==> config.mk <==
export PLATFORM = asap7
export DESIGN_NAME = mc_control_fsm
export DESIGN_NICKNAME = d
export VERILOG_FILES = /design/src/rtl/mc_ctrl_pkg.sv /design/src/rtl/mc_ctrl_decode.sv /design/src/rtl/mc_control_fsm.sv
export SDC_FILE = /design/constraint.sdc
export NUM_CORES = 1
export LEC_CHECK = 0
export BUFFER_PORTS_ARGS = -buffer_cell BUFx2_ASAP7_75t_R
export CAP_MARGIN = 15
export CORE_MARGIN = 1.2
export CORE_UTILIZATION = 25
export CORNER = TC
export CTS_CLUSTER_SIZE = 8
export DETAILED_ROUTE_END_ITERATION = 10
export HOLD_SLACK_MARGIN = 6.0
export SETUP_SLACK_MARGIN = 50.0
export SKIP_LAST_GASP = 1
export SLEW_MARGIN = 20
export SYNTH_ARGS = -nofsm -noshare
export SYNTH_HDL_FRONTEND = slang
export SYNTH_SLANG_ARGS = --single-unit
==> constraint.sdc <==
# times in ps, capacitances in fF
create_clock -name clk -period 320 [get_ports clk]
set_clock_uncertainty 15 [all_clocks]
set_input_delay 64 -clock clk [delete_from_list [all_inputs] [get_ports clk]]
set_output_delay 64 -clock clk [all_outputs]
set_load 2 [all_outputs]
==> src/rtl/mc_ctrl_pkg.sv <==
// Shared encodings for the multicycle control unit and the datapath muxes it drives.
// Opcode classification helpers are kept here so decode and sequencing agree.
package mc_ctrl_pkg;

  typedef enum logic [3:0] {
    StIf    = 4'b0000,
    StId    = 4'b0001,
    StExeBr = 4'b0010,
    StMem   = 4'b0011,
    StWbL   = 4'b0100,
    StExeB  = 4'b0101,
    StExeA  = 4'b0110,
    StWbA   = 4'b0111,
    StHalt  = 4'b1000
  } state_e;

  localparam logic [5:0] OpAdd  = 6'b000000;
  localparam logic [5:0] OpSub  = 6'b000001;
  localparam logic [5:0] OpAddi = 6'b000010;
  localparam logic [5:0] OpOr   = 6'b010000;
  localparam logic [5:0] OpAnd  = 6'b010001;
  localparam logic [5:0] OpOri  = 6'b010010;
  localparam logic [5:0] OpSlt  = 6'b100110;
  localparam logic [5:0] OpSw   = 6'b110000;
  localparam logic [5:0] OpLw   = 6'b110001;
  localparam logic [5:0] OpBeq  = 6'b110100;
  localparam logic [5:0] OpJ    = 6'b111000;
  localparam logic [5:0] OpJr   = 6'b111001;
  localparam logic [5:0] OpJal  = 6'b111010;
  localparam logic [5:0] OpHalt = 6'b111111;

  localparam logic [2:0] AluAdd = 3'b000;
  localparam logic [2:0] AluSub = 3'b001;
  localparam logic [2:0] AluOr  = 3'b010;
  localparam logic [2:0] AluAnd = 3'b011;
  localparam logic [2:0] AluSlt = 3'b100;

  localparam logic [1:0] PcSrcSeq    = 2'b00;
  localparam logic [1:0] PcSrcBranch = 2'b01;
  localparam logic [1:0] PcSrcReg    = 2'b10;
  localparam logic [1:0] PcSrcJump   = 2'b11;

  localparam logic [1:0] RegDstRa = 2'b00;
  localparam logic [1:0] RegDstRt = 2'b01;
  localparam logic [1:0] RegDstRd = 2'b10;

  function automatic logic is_rtype(logic [5:0] op);
    return (op == OpAdd) || (op == OpSub) || (op == OpOr) || (op == OpAnd) || (op == OpSlt);
  endfunction

  function automatic logic is_itype(logic [5:0] op);
    return (op == OpAddi) || (op == OpOri);
  endfunction

  function automatic logic is_alu(logic [5:0] op);
    return is_rtype(op) || is_itype(op);
  endfunction

  function automatic logic is_defined(logic [5:0] op);
    return is_alu(op) || (op == OpSw) || (op == OpLw) || (op == OpBeq) || (op == OpJ) ||
           (op == OpJr) || (op == OpJal) || (op == OpHalt);
  endfunction

  function automatic logic [2:0] alu_op(logic [5:0] op);
    logic [2:0] r;
    case (op)
      OpSub:        r = AluSub;
      OpOr, OpOri:  r = AluOr;
      OpAnd:        r = AluAnd;
      OpSlt:        r = AluSlt;
      default:      r = AluAdd;
    endcase
    return r;
  endfunction

endpackage

==> src/rtl/mc_ctrl_decode.sv <==
// Combinational datapath-control decode from (state, opcode, zero).
// Every output defaults to 0 so only the asserted fields appear per state.
module mc_ctrl_decode
  import mc_ctrl_pkg::*;
(
  input  state_e     state,
  input  logic [5:0] opcode,
  input  logic       zero,
  output logic       PCWre,
  output logic [1:0] PCSrc,
  output logic       InsMemRW,
  output logic       IRWre,
  output logic       RegWre,
  output logic [1:0] RegDst,
  output logic       ALUSrcB,
  output logic [2:0] ALUOp,
  output logic       ExtSel,
  output logic       DataMemRW,
  output logic       DBDataSrc,
  output logic       WrRegData
);

  always_comb begin
    PCWre     = 1'b0;
    PCSrc     = PcSrcSeq;
    InsMemRW  = 1'b0;
    IRWre     = 1'b0;
    RegWre    = 1'b0;
    RegDst    = RegDstRa;
    ALUSrcB   = 1'b0;
    ALUOp     = AluAdd;
    ExtSel    = 1'b0;
    DataMemRW = 1'b0;
    DBDataSrc = 1'b0;
    WrRegData = 1'b0;

    case (state)
      StIf: begin
        InsMemRW = 1'b1;
        IRWre    = 1'b1;
      end
      StId: begin
        case (opcode)
          OpJ: begin
            PCWre = 1'b1;
            PCSrc = PcSrcJump;
          end
          OpJr: begin
            PCWre = 1'b1;
            PCSrc = PcSrcReg;
          end
          OpJal: begin
            PCWre  = 1'b1;
            PCSrc  = PcSrcJump;
            RegWre = 1'b1;
            RegDst = RegDstRa;
          end
          default: begin
            // Unknown opcodes retire here as a nop.
            if (!is_defined(opcode)) PCWre = 1'b1;
          end
        endcase
      end
      StExeA, StWbA: begin
        ALUSrcB = is_itype(opcode);
        ALUOp   = alu_op(opcode);
        ExtSel  = (opcode != OpOri);
        if (state == StWbA) begin
          RegWre    = 1'b1;
          RegDst    = is_rtype(opcode) ? RegDstRd : RegDstRt;
          WrRegData = 1'b1;
          PCWre     = 1'b1;
        end
      end
      StExeBr: begin
        ALUOp  = AluSub;
        ExtSel = 1'b1;
        PCWre  = 1'b1;
        PCSrc  = zero ? PcSrcBranch : PcSrcSeq;
      end
      StExeB, StMem: begin
        ALUSrcB = 1'b1;
        ExtSel  = 1'b1;
        if ((state == StMem) && (opcode == OpSw)) begin
          DataMemRW = 1'b1;
          PCWre     = 1'b1;
        end
      end
      StWbL: begin
        RegWre    = 1'b1;
        RegDst    = RegDstRt;
        WrRegData = 1'b1;
        DBDataSrc = 1'b1;
        PCWre     = 1'b1;
      end
      default: ;
    endcase
  end

endmodule

==> src/rtl/mc_control_fsm.sv <==
// Multicycle CPU control: state register and phase sequencing; output decode lives in
// mc_ctrl_decode. Reset aborts any instruction in flight and returns to fetch.
module mc_control_fsm
  import mc_ctrl_pkg::*;
(
  input  logic       clk,
  input  logic       reset,
  input  logic [5:0] opcode,
  input  logic       zero,
  output logic       PCWre,
  output logic [1:0] PCSrc,
  output logic       InsMemRW,
  output logic       IRWre,
  output logic       RegWre,
  output logic [1:0] RegDst,
  output logic       ALUSrcB,
  output logic [2:0] ALUOp,
  output logic       ExtSel,
  output logic       DataMemRW,
  output logic       DBDataSrc,
  output logic       WrRegData,
  output logic [3:0] state
);

  state_e state_q, state_d;

  always_ff @(posedge clk or negedge reset) begin
    if (!reset) state_q <= StIf;
    else        state_q <= state_d;
  end

  always_comb begin
    state_d = StIf;
    case (state_q)
      StIf: state_d = StId;
      StId: begin
        if (is_alu(opcode)) begin
          state_d = StExeA;
        end else begin
          case (opcode)
            OpBeq:       state_d = StExeBr;
            OpSw, OpLw:  state_d = StExeB;
            OpHalt:      state_d = StHalt;
            default:     state_d = StIf;
          endcase
        end
      end
      StExeA: state_d = StWbA;
      StExeB: state_d = StMem;
      StMem:  state_d = (opcode == OpLw) ? StWbL : StIf;
      StHalt: state_d = StHalt;
      default: state_d = StIf;
    endcase
  end

  assign state = state_q;

  mc_ctrl_decode u_decode (
    .state     (state_q),
    .opcode    (opcode),
    .zero      (zero),
    .PCWre     (PCWre),
    .PCSrc     (PCSrc),
    .InsMemRW  (InsMemRW),
    .IRWre     (IRWre),
    .RegWre    (RegWre),
    .RegDst    (RegDst),
    .ALUSrcB   (ALUSrcB),
    .ALUOp     (ALUOp),
    .ExtSel    (ExtSel),
    .DataMemRW (DataMemRW),
    .DBDataSrc (DBDataSrc),
    .WrRegData (WrRegData)
  );

endmodule

Word-level counts from Yosys, hierarchy flattened

Index checks and enable logic that the tools add are counted.

Register bits: 4
Input bits: 9

Mux-type cells: 25
Eq/ne operators: 22
Reduce and logical (&&, ||, !) cells: 24

Operator list:

| cell                                                  | count |
|---|---|
| equality test 6 bit, second input constant            | 8 |
| one-hot mux 4 bit (6 select lines)                    | 1 |
| equality test 6 x 5 -> 1 bit, second input constant   | 3 |
| equality test 4 x 3 -> 1 bit, second input constant   | 4 |
| logical OR 1 bit                                      | 13 |
| one-hot mux 2 bit (2 select lines)                    | 3 |
| one-hot mux 3 bit (4 select lines)                    | 1 |
| one-hot mux 4 bit (3 select lines)                    | 1 |
| OR reduction 2 bit                                    | 6 |
| 2-to-1 mux 1 bit                                      | 9 |
| equality test 4 x 2 -> 1 bit, second input constant   | 2 |
| equality test 6 x 1 -> 1 bit, second input constant   | 1 |
| equality test 6 x 2 -> 1 bit, second input constant   | 1 |
| logical NOT 6 bit                                     | 1 |
| inequality test 6 x 5 -> 1 bit, second input constant | 1 |
| one-hot mux 1 bit (2 select lines)                    | 3 |
| one-hot mux 3 bit (2 select lines)                    | 1 |
| OR reduction 3 bit                                    | 2 |
| equality test 4 x 1 -> 1 bit, second input constant   | 1 |
| equality test 4 bit, second input constant            | 1 |
| logical NOT 4 bit                                     | 1 |
| 2-to-1 mux 2 bit                                      | 2 |
| 2-to-1 mux 4 bit                                      | 1 |
| one-hot mux 1 bit (4 select lines)                    | 1 |
| other kinds (3)                                       | 3 |

Logic depth before layout (Yosys ltp)

Gate-level depths: netlist (run 1).

Word-level depth: 16
Depth in mapped cells: 6
Depth with buffers taken out: 4

Modules after synthesis

From an unflattened synthesis (run 1), not the netlist that was laid out.

Cells, all modules: 95
Area, all modules: 10.673 um2

Modules (own cells, without submodules):

| module         | times used | cells an instance | area each (um2) |
|---|---|---|---|
| mc_ctrl_decode | 1          | 61                | 5.919 |
| mc_control_fsm | 1          | 34                | 4.753 |

Worst setup path before layout (run 1)

OpenSTA, ideal clock, no wires.

Path type: input to output
Start: input port opcode[4]
End: output port PCWre
Path slack: 32.1 ps
Stages on the path: 5
Arrival time: 208.9 ps
Required time: 241.0 ps
Path buffers: 1
Cells stage by stage: BUFx3 > AND3x1 > AND5x1 > AO32x1 > AO211x2

Longest elaborated chain between the ends: 16
Elaborated cells on any way between the ends: 33
Classes of those cells: 13 x eq/ne; 4 x mux; 16 x reduce/logical

Ends and longest elaborated chain:

| what                                                              | line                 | source |
|---|---|---|
| start: declaration                                                | mc_control_fsm.sv:8  | `input logic [5:0] opcode,` |
| equality test 6 x 1 -> 1 bit or logical NOT 6 bit (tied branches) | mc_ctrl_pkg.sv:48    | `return (op == OpAdd) \|\| (op == OpSub) \|\| (op == OpOr) \|\| (op == OpAnd) \|\| (op == OpSlt);` |
| logical OR 1 bit (4 in a row)                                     | mc_ctrl_pkg.sv:48    |  |
| logical OR 1 bit                                                  | mc_ctrl_pkg.sv:56    | `return is_rtype(op) \|\| is_itype(op);` |
| logical OR 1 bit (5 in a row)                                     | mc_ctrl_pkg.sv:60    | `return is_alu(op) \|\| (op == OpSw) \|\| (op == OpLw) \|\| (op == OpBeq) \|\| (op == OpJ) \|\|` |
| logical OR 1 bit (2 in a row)                                     | mc_ctrl_pkg.sv:61    | `(op == OpJr) \|\| (op == OpJal) \|\| (op == OpHalt);` |
| 2-to-1 mux 1 bit                                                  | mc_ctrl_decode.sv:60 | `if (!is_defined(opcode)) PCWre = 1'b1;` |
| 2-to-1 mux 1 bit                                                  | mc_ctrl_decode.sv:43 | `case (opcode)` |
| one-hot mux 1 bit (4 select lines) *                              | mc_ctrl_decode.sv:37 | `case (state)` |
| end: declaration                                                  | mc_control_fsm.sv:10 | `output logic PCWre,` |

Mark *: on every way between the ends. The rest lies on a longest branch, timed or not.

Final worst setup path (run 1)

Start: register state_q[1], in the netlist state[1]
End: output port PCWre

Longest elaborated chain between the ends: 4
Elaborated cells on any way between the ends: 14
Classes of those cells: 7 x eq/ne; 3 x mux; 4 x reduce/logical

Ends and longest elaborated chain:

| what                                 | line                                       | source |
|---|---|---|
| start: declaration                   | mc_control_fsm.sv:25                       | `state_e state_q, state_d;` |
| start signal: assignment             | mc_control_fsm.sv:28                       | `if (!reset) state_q <= StIf;` |
| start signal: assignment             | mc_control_fsm.sv:29                       | `else state_q <= state_d;` |
| equality test 4 x 2 -> 1 bit         | mc_ctrl_decode.sv:37, mc_ctrl_decode.sv:84 |  |
| logical AND 1 bit                    | mc_ctrl_decode.sv:84                       | `if ((state == StMem) && (opcode == OpSw)) begin` |
| 2-to-1 mux 1 bit                     | mc_ctrl_decode.sv:84                       |  |
| one-hot mux 1 bit (4 select lines) * | mc_ctrl_decode.sv:37                       |  |

Marks and branches as above.

==> impl_metrics.yaml, run 1 <==
power:
  p_int_mw: 0.0863
  netSwitchingFraction_pct: 41.5
  powerDensity_nw_per_um2: 9740
  leakage_nw: 16.0
  ir_worst_vdd_uv: 1990
  pwr-share-seq_pct: 13.8
  power_frac_comb_pct: 75.9
  p_clk_share_pct: 10.2
  p_switching_mw: 0.0613
layout:
  fin_nets: 143
  drive_above_1_share_pct: 57.6
  diodes: 0
  nFillCells: 198
  syn2layout_area_growth_pct: 56.0
  final_area_sq_um: 15.1
  largest_reg_flops: 4
worst_setup_path:
  crit_fanout: 5
  crit_chain: "AND2x2 > AND5x2 > AO32x1 > AO211x2 > BUFx2"
  cp_top_family: "flip-flops"
  crit_arrival_ps: 254
  cpPeakStageDelay_ps: 74
  critPathBufInv: 1
  crit_required_ps: 241
  worstSetupPathType: "flop to output port"
  endpoint_kind: "output port"
  crit_slowest_cell: "DFFASRHQNx1"
  critPathLaunchType: "flop"
die:
  die_area_sq_um: 74.5
  fp.dieH_um: 8.63
  io_pins: 29
  initial_core_util_pct: 26.6
  num_rows: 22
  die_w_um: 8.63
  core_area_sq_um: 36.6
timing:
  rsz0062_at_grt: "true"
  fmax_ghz: 3.00
  min_period_over_period_pct: 104
  report.final.slew_viol_count: 0
  final-hold-violation-count: 0
  fin_ws_ps: -12.9
  max-slew-margin-rel_pct: 82.9
  worst_pin_slew_ps: 54.7
  layout_min_cycle_time_ps: 333
  setup_viol_count_final: 5
place:
  gp_congestion: 0.479
  place_area_sq_um: 12.9
  dp_slack_ps: -0.969
  port-buffer-count: 28
  dp_hpwl_um: 215
synthesis:
  avgSynthCellArea_sq_um: 0.109
  synthesis.area_sq_um: 9.71
  yosysSeqAreaShare_pct: 15.6
  synthTopCellsByArea: "DFFASRHQNx1 16%, AND2x2 8.1%, AND3x1 8.1%, AO21x1 7.2%, OR4x1 5.3%"
  synthFlopType: "DFFASRHQNx1"
  synthTopCellsByCount: "9 x AND2x2, 9 x AND3x1, 8 x AO21x1"
  synth.largest_area_cell: "DFFASRHQNx1"
  synth_cells: 89
  synth_warnings: 1
  ys_ff_latch: 4
  ys_types: 33
  synthArstFlopShare_pct: 100
  synth.top_cell.area_share_pct: 15.6
hold_path:
  min_path_type: "input pin to asynchronous set/reset pin"
clock_network:
  cts_tree: "done"
  numCtsBuffers: 3
  cts.sinks: 4
  clk_pin_slew_ps: 10
  htreeDepth: 1
  clkLatencyLatePin_ps: 34
  cts_root_buffer: "BUFx2"
  cts_max_path_buffers: 2
global_route:
  grtUsageTotal_pct: 4.56
  grt_remaining_overflow: 0
  grt_pass1_wl_um: 450
  grt_start_max_net_pins: 9
  grt_pass1_vias: 1007
detailed_routing:
  wirelength_um: 276
  drtPass1Iterations: 2
  drc_errors: 0
  routed_via_density: 5.85
  vias: 1030
  wl_per_cell_um: 1.57
  drt_iter0_drc: 12
  ant_nets: 0
outcome:
  failed_checks: "negative setup slack"
  status: "finished with violations"
flow_run:
  max-cap-violations: 0
[path summary, 6_finish.rpt]
check,from,to,slack [ps],cells after the start
setup reg to reg,state[0]$_DFF_PN0_,state[2]$_DFF_PN0_,99,4
max in group asynchronous,reset,state[0]$_DFF_PN0_,253,2
setup / recovery,state[1]$_DFF_PN0_,PCWre,-13,5
hold / removal,reset,state[2]$_DFF_PN0_,22,2
min in group clk,opcode[0],state[2]$_DFF_PN0_,70,3
hold reg to reg,state[2]$_DFF_PN0_,state[0]$_DFF_PN0_,86,3
[layer usage]
metal | vias to the layer above | GRT usage (%) | routed length, um
M7 | - | 0 | 0
M6 | 0 | 0 | 0
M5 | 0 | 1.52 | 9
M4 | 15 | 2.27 | 34
M3 | 75 | 8.39 | 125
M2 | 536 | 10.1 | 106
M1 | 404 | - | -
[power by group through the flow]
stage | logic [mW] | registers [mW] | clock network (mW)
2_1_floorplan | 0.0687 | 0.0192 | 0
3_3_place_gp | 0.0899 | 0.0213 | 0
3_5_place_dp | 0.0899 | 0.0214 | 0
4_1_cts | 0.106 | 0.0206 | 0.0154
5_1_grt | 0.117 | 0.0209 | 0.0162
6_report | 0.112 | 0.0204 | 0.0151
[metrics by stage]
step           hold WS [ps]  total power, mW  cells  util (%)  setup TNS (ps)
3_3_place_gp           43.9            0.111    162      35.4               0
4_1_cts                6.01            0.142    172      39.4           -57.3
5_1_grt                20.9            0.154    176      41.4            -103
3_5_place_dp           43.9            0.111    162      35.4          -0.969
6_report               22.1            0.148    176      41.4           -32.1
2_1_floorplan          27.8           0.0879     92         -               0
[worst register-to-register path, stage by stage (launching register included)]
cell and delay [ps]:
DFFASRHQNx1 74, INVx2 28, AND4x1 41, AO32x1 27
AO21x1 18
[cell usage in the layout, fill, tap and decap left out, drive strengths merged, types with 2 or more instances in the layout]
master,n
OA21,2
OR4,5
NOR2,4
NAND2,3
BUF,49
TIEHI,4
AO21,8
OA211,2
AND2,9
OR3,5
INV,9
AND4,2
AO32,2
AND3,9
OAI21,2
OR2,3
DFFASRHQN,4
AND5,2
[layout make-up]
class	instances	area [sq um]	share of cell area [%]
Multi-Input combinational cell	66	7.29	48.1
Timing Repair Buffer	46	4.17	27.5
Sequential cell	4	1.52	10.0
Tap cell	44	1.28	8.47
Inverter	9	0.496	3.27
Clock buffer	3	0.219	1.44
Tie cell	4	0.175	1.15
[cell families (layout without fill, tap and decap cells)]
family | after synthesis | count (layout) | share of synthesized area, %
flip-flops | 4 | 4 | 15.6
buffers and inverters | 18 | 58 | 13.7
AO/OA/AOI/OAI | 21 | 21 | 25.4
AND/OR/NAND/NOR | 44 | 44 | 43.2
other | 1 | 4 | 0.450
XOR/XNOR | 1 | 1 | 1.65
[timing repair]
action	CTS	global route
pin swaps	12	6
gates resized for setup	22	8
hold buffers	0	1
setup buffers	7	3
setup endpoints to repair	16	16
gates cloned	0	0
endpoints found under the hold margin	0	4
Power figures use the tool's default switching activity.
==> run 2: changes to the inputs <==
CAP_MARGIN = unset   (was 15)
CORE_ASPECT_RATIO = 1.2   (was unset)
==> impl_metrics.yaml, run 2 (synthesis results as in run 1) <==
outcome:
  status: "finished with violations"
  failed_checks: "negative setup slack"
worst_setup_path:
  cpPeakStageDelay_ps: 76
  crit_fanout: 5
  reg2reg_to: "state[2]$_DFF_PN0_"
  rrSetupSlack_ps: 88
  crit_required_ps: 241
  worstSetupPathType: "flop to output port"
  endpoint_kind: "output port"
  crit_top_cell: "BUFx3"
  crit_slowest_cell: "DFFASRHQNx1"
  crit_arrival_ps: 254
  reg2reg_depth: 5
  crit_chain: "BUFx3 > OR4x1 > NOR2x1 > AO33x2 > BUFx3"
  r2r_start: "state[1]$_DFF_PN0_"
  critPathLaunchType: "flop"
global_route:
  grt_pass1_wl_um: 442
  grtUsageTotal_pct: 4.43
  grt_pass1_vias: 960
  grt_remaining_overflow: 0
  grt_start_max_net_pins: 10
layout:
  drive_above_1_share_pct: 56.9
  final_common_cell: "BUFx3"
  final_core_util_pct: 41.3
  mostFrequentLayoutCells: "28 x BUFx3, 13 x BUFx2, 8 x AND3x1, 8 x AND2x2, 8 x AO21x1"
  syn2layout_area_growth_pct: 55.0
  nFillCells: 193
  final_area_sq_um: 15.0
  diodes: 0
  final_cells: 178
  fin_nets: 141
  largest_reg_flops: 4
detailed_routing:
  drtPass1Iterations: 3
  routed_via_density: 5.65
  drt_iter0_drc: 40
  wl_per_cell_um: 1.54
  ant_nets: 0
  wirelength_um: 274
  vias: 1006
  drc_errors: 0
die:
  die_w_um: 8.09
  fp.dieH_um: 9.23
  initial_core_util_pct: 26.7
  io_pins: 29
  core_area_sq_um: 36.4
  die_area_sq_um: 74.6
  num_rows: 24
timing:
  setup_viol_count_final: 5
  layout_min_cycle_time_ps: 333
  rsz0062_at_grt: "true"
  fmax_ghz: 3.01
  min_period_over_period_pct: 104
  final-hold-violation-count: 0
  worst_pin_slew_ps: 55.9
  report.final.slew_viol_count: 0
  max-slew-margin-rel_pct: 82.5
  fin_ws_ps: -12.5
place:
  place_area_sq_um: 13.0
  dp.cells: 165
  dp_hpwl_um: 215
  port-buffer-count: 28
  dp_slack_ps: 1.09
  gp_congestion: 0.460
power:
  powerDensity_nw_per_um2: 9370
  leakage_nw: 15.7
  ir_worst_vdd_uv: 4480
clock_network:
  cts_root_buffer: "BUFx2"
  clkLatencyLatePin_ps: 35
  clk_pin_slew_ps: 11
  numCtsBuffers: 3
  cts_max_path_buffers: 2
  htreeDepth: 1
  cts_tree: "done"
  cts.sinks: 4
hold_path:
  min_path_type: "input pin to asynchronous set/reset pin"
flow_run:
  max-cap-violations: 0
==> run 2: changes by cell type in the layout (fill, tap and decap cells not counted) <==
cell and delta:
AND2x2 +1, AND2x4 -1, BUFx6f -1, BUFx3 +2, BUFx2 -4, INVx3 +1, INVx4 -1, BUFx4f +1
==> run 2: metrics by stage <==
step                      hold WS, ps  TNS (ps)  power [mW]
after floorplan                  27.8         0      0.0879
after global placement           44.0         0       0.108
after detailed placement         44.1         0       0.108
after CTS                        21.2     -50.8       0.135
after global routing             20.3     -93.6       0.148
final                            21.1     -41.2       0.141
==> run 2: worst max-delay path by stage <==
stage | endpoint | depth (start not counted) | from
after floorplan | ExtSel | 5 | opcode[5]
final | ALUOp[0] | 5 | state[1]$_DFF_PN0_
after global routing | ALUOp[0] | 5 | state[1]$_DFF_PN0_
after global placement | ExtSel | 6 | opcode[5]
after CTS | ALUOp[0] | 5 | state[1]$_DFF_PN0_
after detailed placement | ExtSel | 6 | opcode[5]
==> run 2: timing repair <==
action / in CTS / in global routing
setup buffers: 5 / 4
gates resized for setup: 26 / 5
hold buffers: 1 / 0
setup endpoints to repair: 16 / 17
pin swaps: 10 / 7
hold endpoints to repair: 2 / 0
==> run 2: critical path: cells and delay by family, from the launching register on <==
family | cells | cell delay (ps)
and+or+nand+nor | 2 | 58
DFF | 1 | 76
AOI/OAI and AO/OA | 1 | 32
buffers and inverters | 2 | 50
==> run 2: layout make-up <==
type | instances | area, sq um | share of cell area, %
Clock buffer | 3 | 0.219 | 1.45
Inverter | 9 | 0.481 | 3.20
Multi-Input combinational cell | 66 | 7.23 | 48.1
Sequential cell | 4 | 1.52 | 10.1
Tap cell | 48 | 1.40 | 9.30
Tie cell | 4 | 0.175 | 1.16
Timing Repair Buffer | 44 | 4.02 | 26.7
==> run 2: per-layer routing <==
layer,part of all wire (%),vias to the layer above,global-route usage (%),routed length (um)
M4,8.8,13,2.28,24
M1,-,400,-,-
M2,40,543,9.51,109
M7,0,-,0,0
M5,2.6,0,0.929,7
M3,49,50,8.70,133
M6,0,0,0,0
==> run 2: report_power, final <==
group / leakage [nW] / internal, mW / switching [mW]
logic: 14.9 / 0.0561 / 0.0492
registers: 0.612 / 0.0155 / 0.00462
clock network: 0.205 / 0.00943 / 0.00617
==> run 3: changes to the inputs <==
--- a/config.mk
+++ b/config.mk
@@ -8,5 +8,5 @@
 export BUFFER_PORTS_ARGS = -buffer_cell BUFx2_ASAP7_75t_R
 export CORE_ASPECT_RATIO = 1.2
-export CORE_MARGIN = 1.2
+export CORE_MARGIN = 1.5
 export CORE_UTILIZATION = 25
 export CORNER = TC
--- a/constraint.sdc
+++ b/constraint.sdc
@@ -4,3 +4,3 @@
 set_input_delay 64 -clock clk [delete_from_list [all_inputs] [get_ports clk]]
 set_output_delay 64 -clock clk [all_outputs]
-set_load 2 [all_outputs]
+set_load 1 [all_outputs]
==> impl_metrics.yaml, run 3 (synthesis results as in run 1) <==
outcome:
  status: "finished with violations"
  failed_checks: "negative setup slack"
layout:
  drive_above_1_share_pct: 59.3
  final_core_util_pct: 42.1
  syn2layout_area_growth_pct: 59.5
  diodes: 0
  nFillCells: 231
  mostFrequentLayoutCells: "31 x BUFx3, 17 x BUFx2, 8 x AND3x1, 8 x AO21x1, 6 x AND2x2"
  final_common_cell: "BUFx3"
  largest_reg_flops: 4
  fin_nets: 146
clock_network:
  htreeDepth: 1
  cts_max_path_buffers: 2
  clk_pin_slew_ps: 10
  numCtsBuffers: 3
  cts_tree: "done"
  clkLatencyLatePin_ps: 34
  cts_root_buffer: "BUFx2"
  cts.sinks: 4
worst_setup_path:
  critPathLaunchType: "flop"
  crit_required_ps: 241
  reg2reg_depth: 7
  rrSetupSlack_ps: 95
  reg2reg_to: "state[1]$_DFF_PN0_"
  crit_start: "state[1]$_DFF_PN0_"
  r2r_start: "state[1]$_DFF_PN0_"
  crit_fanout: 6
  endpoint_kind: "output port"
  crit_arrival_ps: 251
  worstSetupPathType: "flop to output port"
global_route:
  grt_start_max_net_pins: 9
  grtUsageTotal_pct: 4.04
  grt_pass1_wl_um: 453
  grt_pass1_vias: 945
  grt_remaining_overflow: 0
hold_path:
  min_path_type: "input pin to asynchronous set/reset pin"
detailed_routing:
  ant_nets: 0
  drt_iter0_drc: 12
  routed_via_density: 5.58
  wl_per_cell_um: 1.61
  vias: 1021
  drtPass1Iterations: 2
  drc_errors: 0
  wirelength_um: 295
place:
  port-buffer-count: 28
  gp_congestion: 0.480
  dp_slack_ps: 1.06
  dp_hpwl_um: 236
die:
  die_w_um: 8.69
  core_area_sq_um: 36.7
  fp.dieH_um: 9.83
  io_pins: 29
  num_rows: 24
  initial_core_util_pct: 26.4
  die_area_sq_um: 85.4
power:
  powerDensity_nw_per_um2: 9310
  ir_worst_vdd_uv: 3920
  leakage_nw: 16.2
timing:
  max-slew-margin-rel_pct: 84.4
  tns_ps: -14.3
  min_period_over_period_pct: 103
  final-hold-violation-count: 0
  fmax_ghz: 3.03
  worst_pin_slew_ps: 50.0
  layout_min_cycle_time_ps: 330
  rsz0062_at_grt: "true"
  setup_viol_count_final: 2
  report.final.slew_viol_count: 0
  fin_ws_ps: -10.3
flow_run:
  max-cap-violations: 0
run 3: cell count changes in the layout (fill, tap and decap cells not counted), sizes merged:
cell  delta
BUF      +5
run 3: layer usage:
layer  GRT usage, %  wire length [um]  up-vias
M1                -                 -      410
M2             8.18               113      543
M3             8.34               147       54
M4             2.02                27       14
M5            0.995                 6        0
M6                0                 0        0
M7                0                 0        -
run 3: worst max-delay path by stage:
stage               endpoint  slack [ps]  cells after the start
finish                 PCWre         -10                      6
global route           PCWre         -19                      6
CTS                 ALUOp[0]         -17                      5
detailed placement    ExtSel           1                      6
global placement      ExtSel           4                      6
floorplan             ExtSel          39                      5
run 3: worst max-delay path, stage by stage (launching register included):
cell	delay, ps
DFFASRHQNx1	53
BUFx3	26
AND2x4	24
AND5x2	41
AO32x1	29
AO211x2	25
BUFx3	17
run 3: power breakdown:
part / switching (mW) / internal (mW) / total, mW
logic: 0.0470 / 0.0626 / 0.110
clock network: 0.00576 / 0.00941 / 0.0152
registers: 0.00378 / 0.0155 / 0.0193
run 3: metrics by stage:
step | instance area (sq um) | instances | power (mW) | hold slack (ps)
after global placement | 13.1 | 167 | 0.106 | 43.8
after detailed placement | 13.1 | 167 | 0.106 | 44.2
after global routing | 15.5 | 183 | 0.151 | 20.2
after CTS | 14.7 | 176 | 0.132 | 6.56
final | 15.5 | 183 | 0.144 | 22.0
after floorplan | 10.0 | 92 | 0.0825 | 27.8
run 3: cell type report:
cell class                      instances  area, sq um  area share, %
Timing Repair Buffer                   49         4.32           27.9
Multi-Input combinational cell         66         7.36           47.6
Clock buffer                            3        0.219           1.41
Tap cell                               48         1.40           9.04
Sequential cell                         4         1.52           9.79
Inverter                                9        0.496           3.20
Tie cell                                4        0.175           1.13
run 3: repair_timing:
item	CTS	global route
pin swaps	11	9
hold buffers	0	1
endpoints found under the hold margin	0	4
gates cloned	0	0
resized for setup	19	8
endpoints found under the setup margin	16	17
setup buffers	6	6
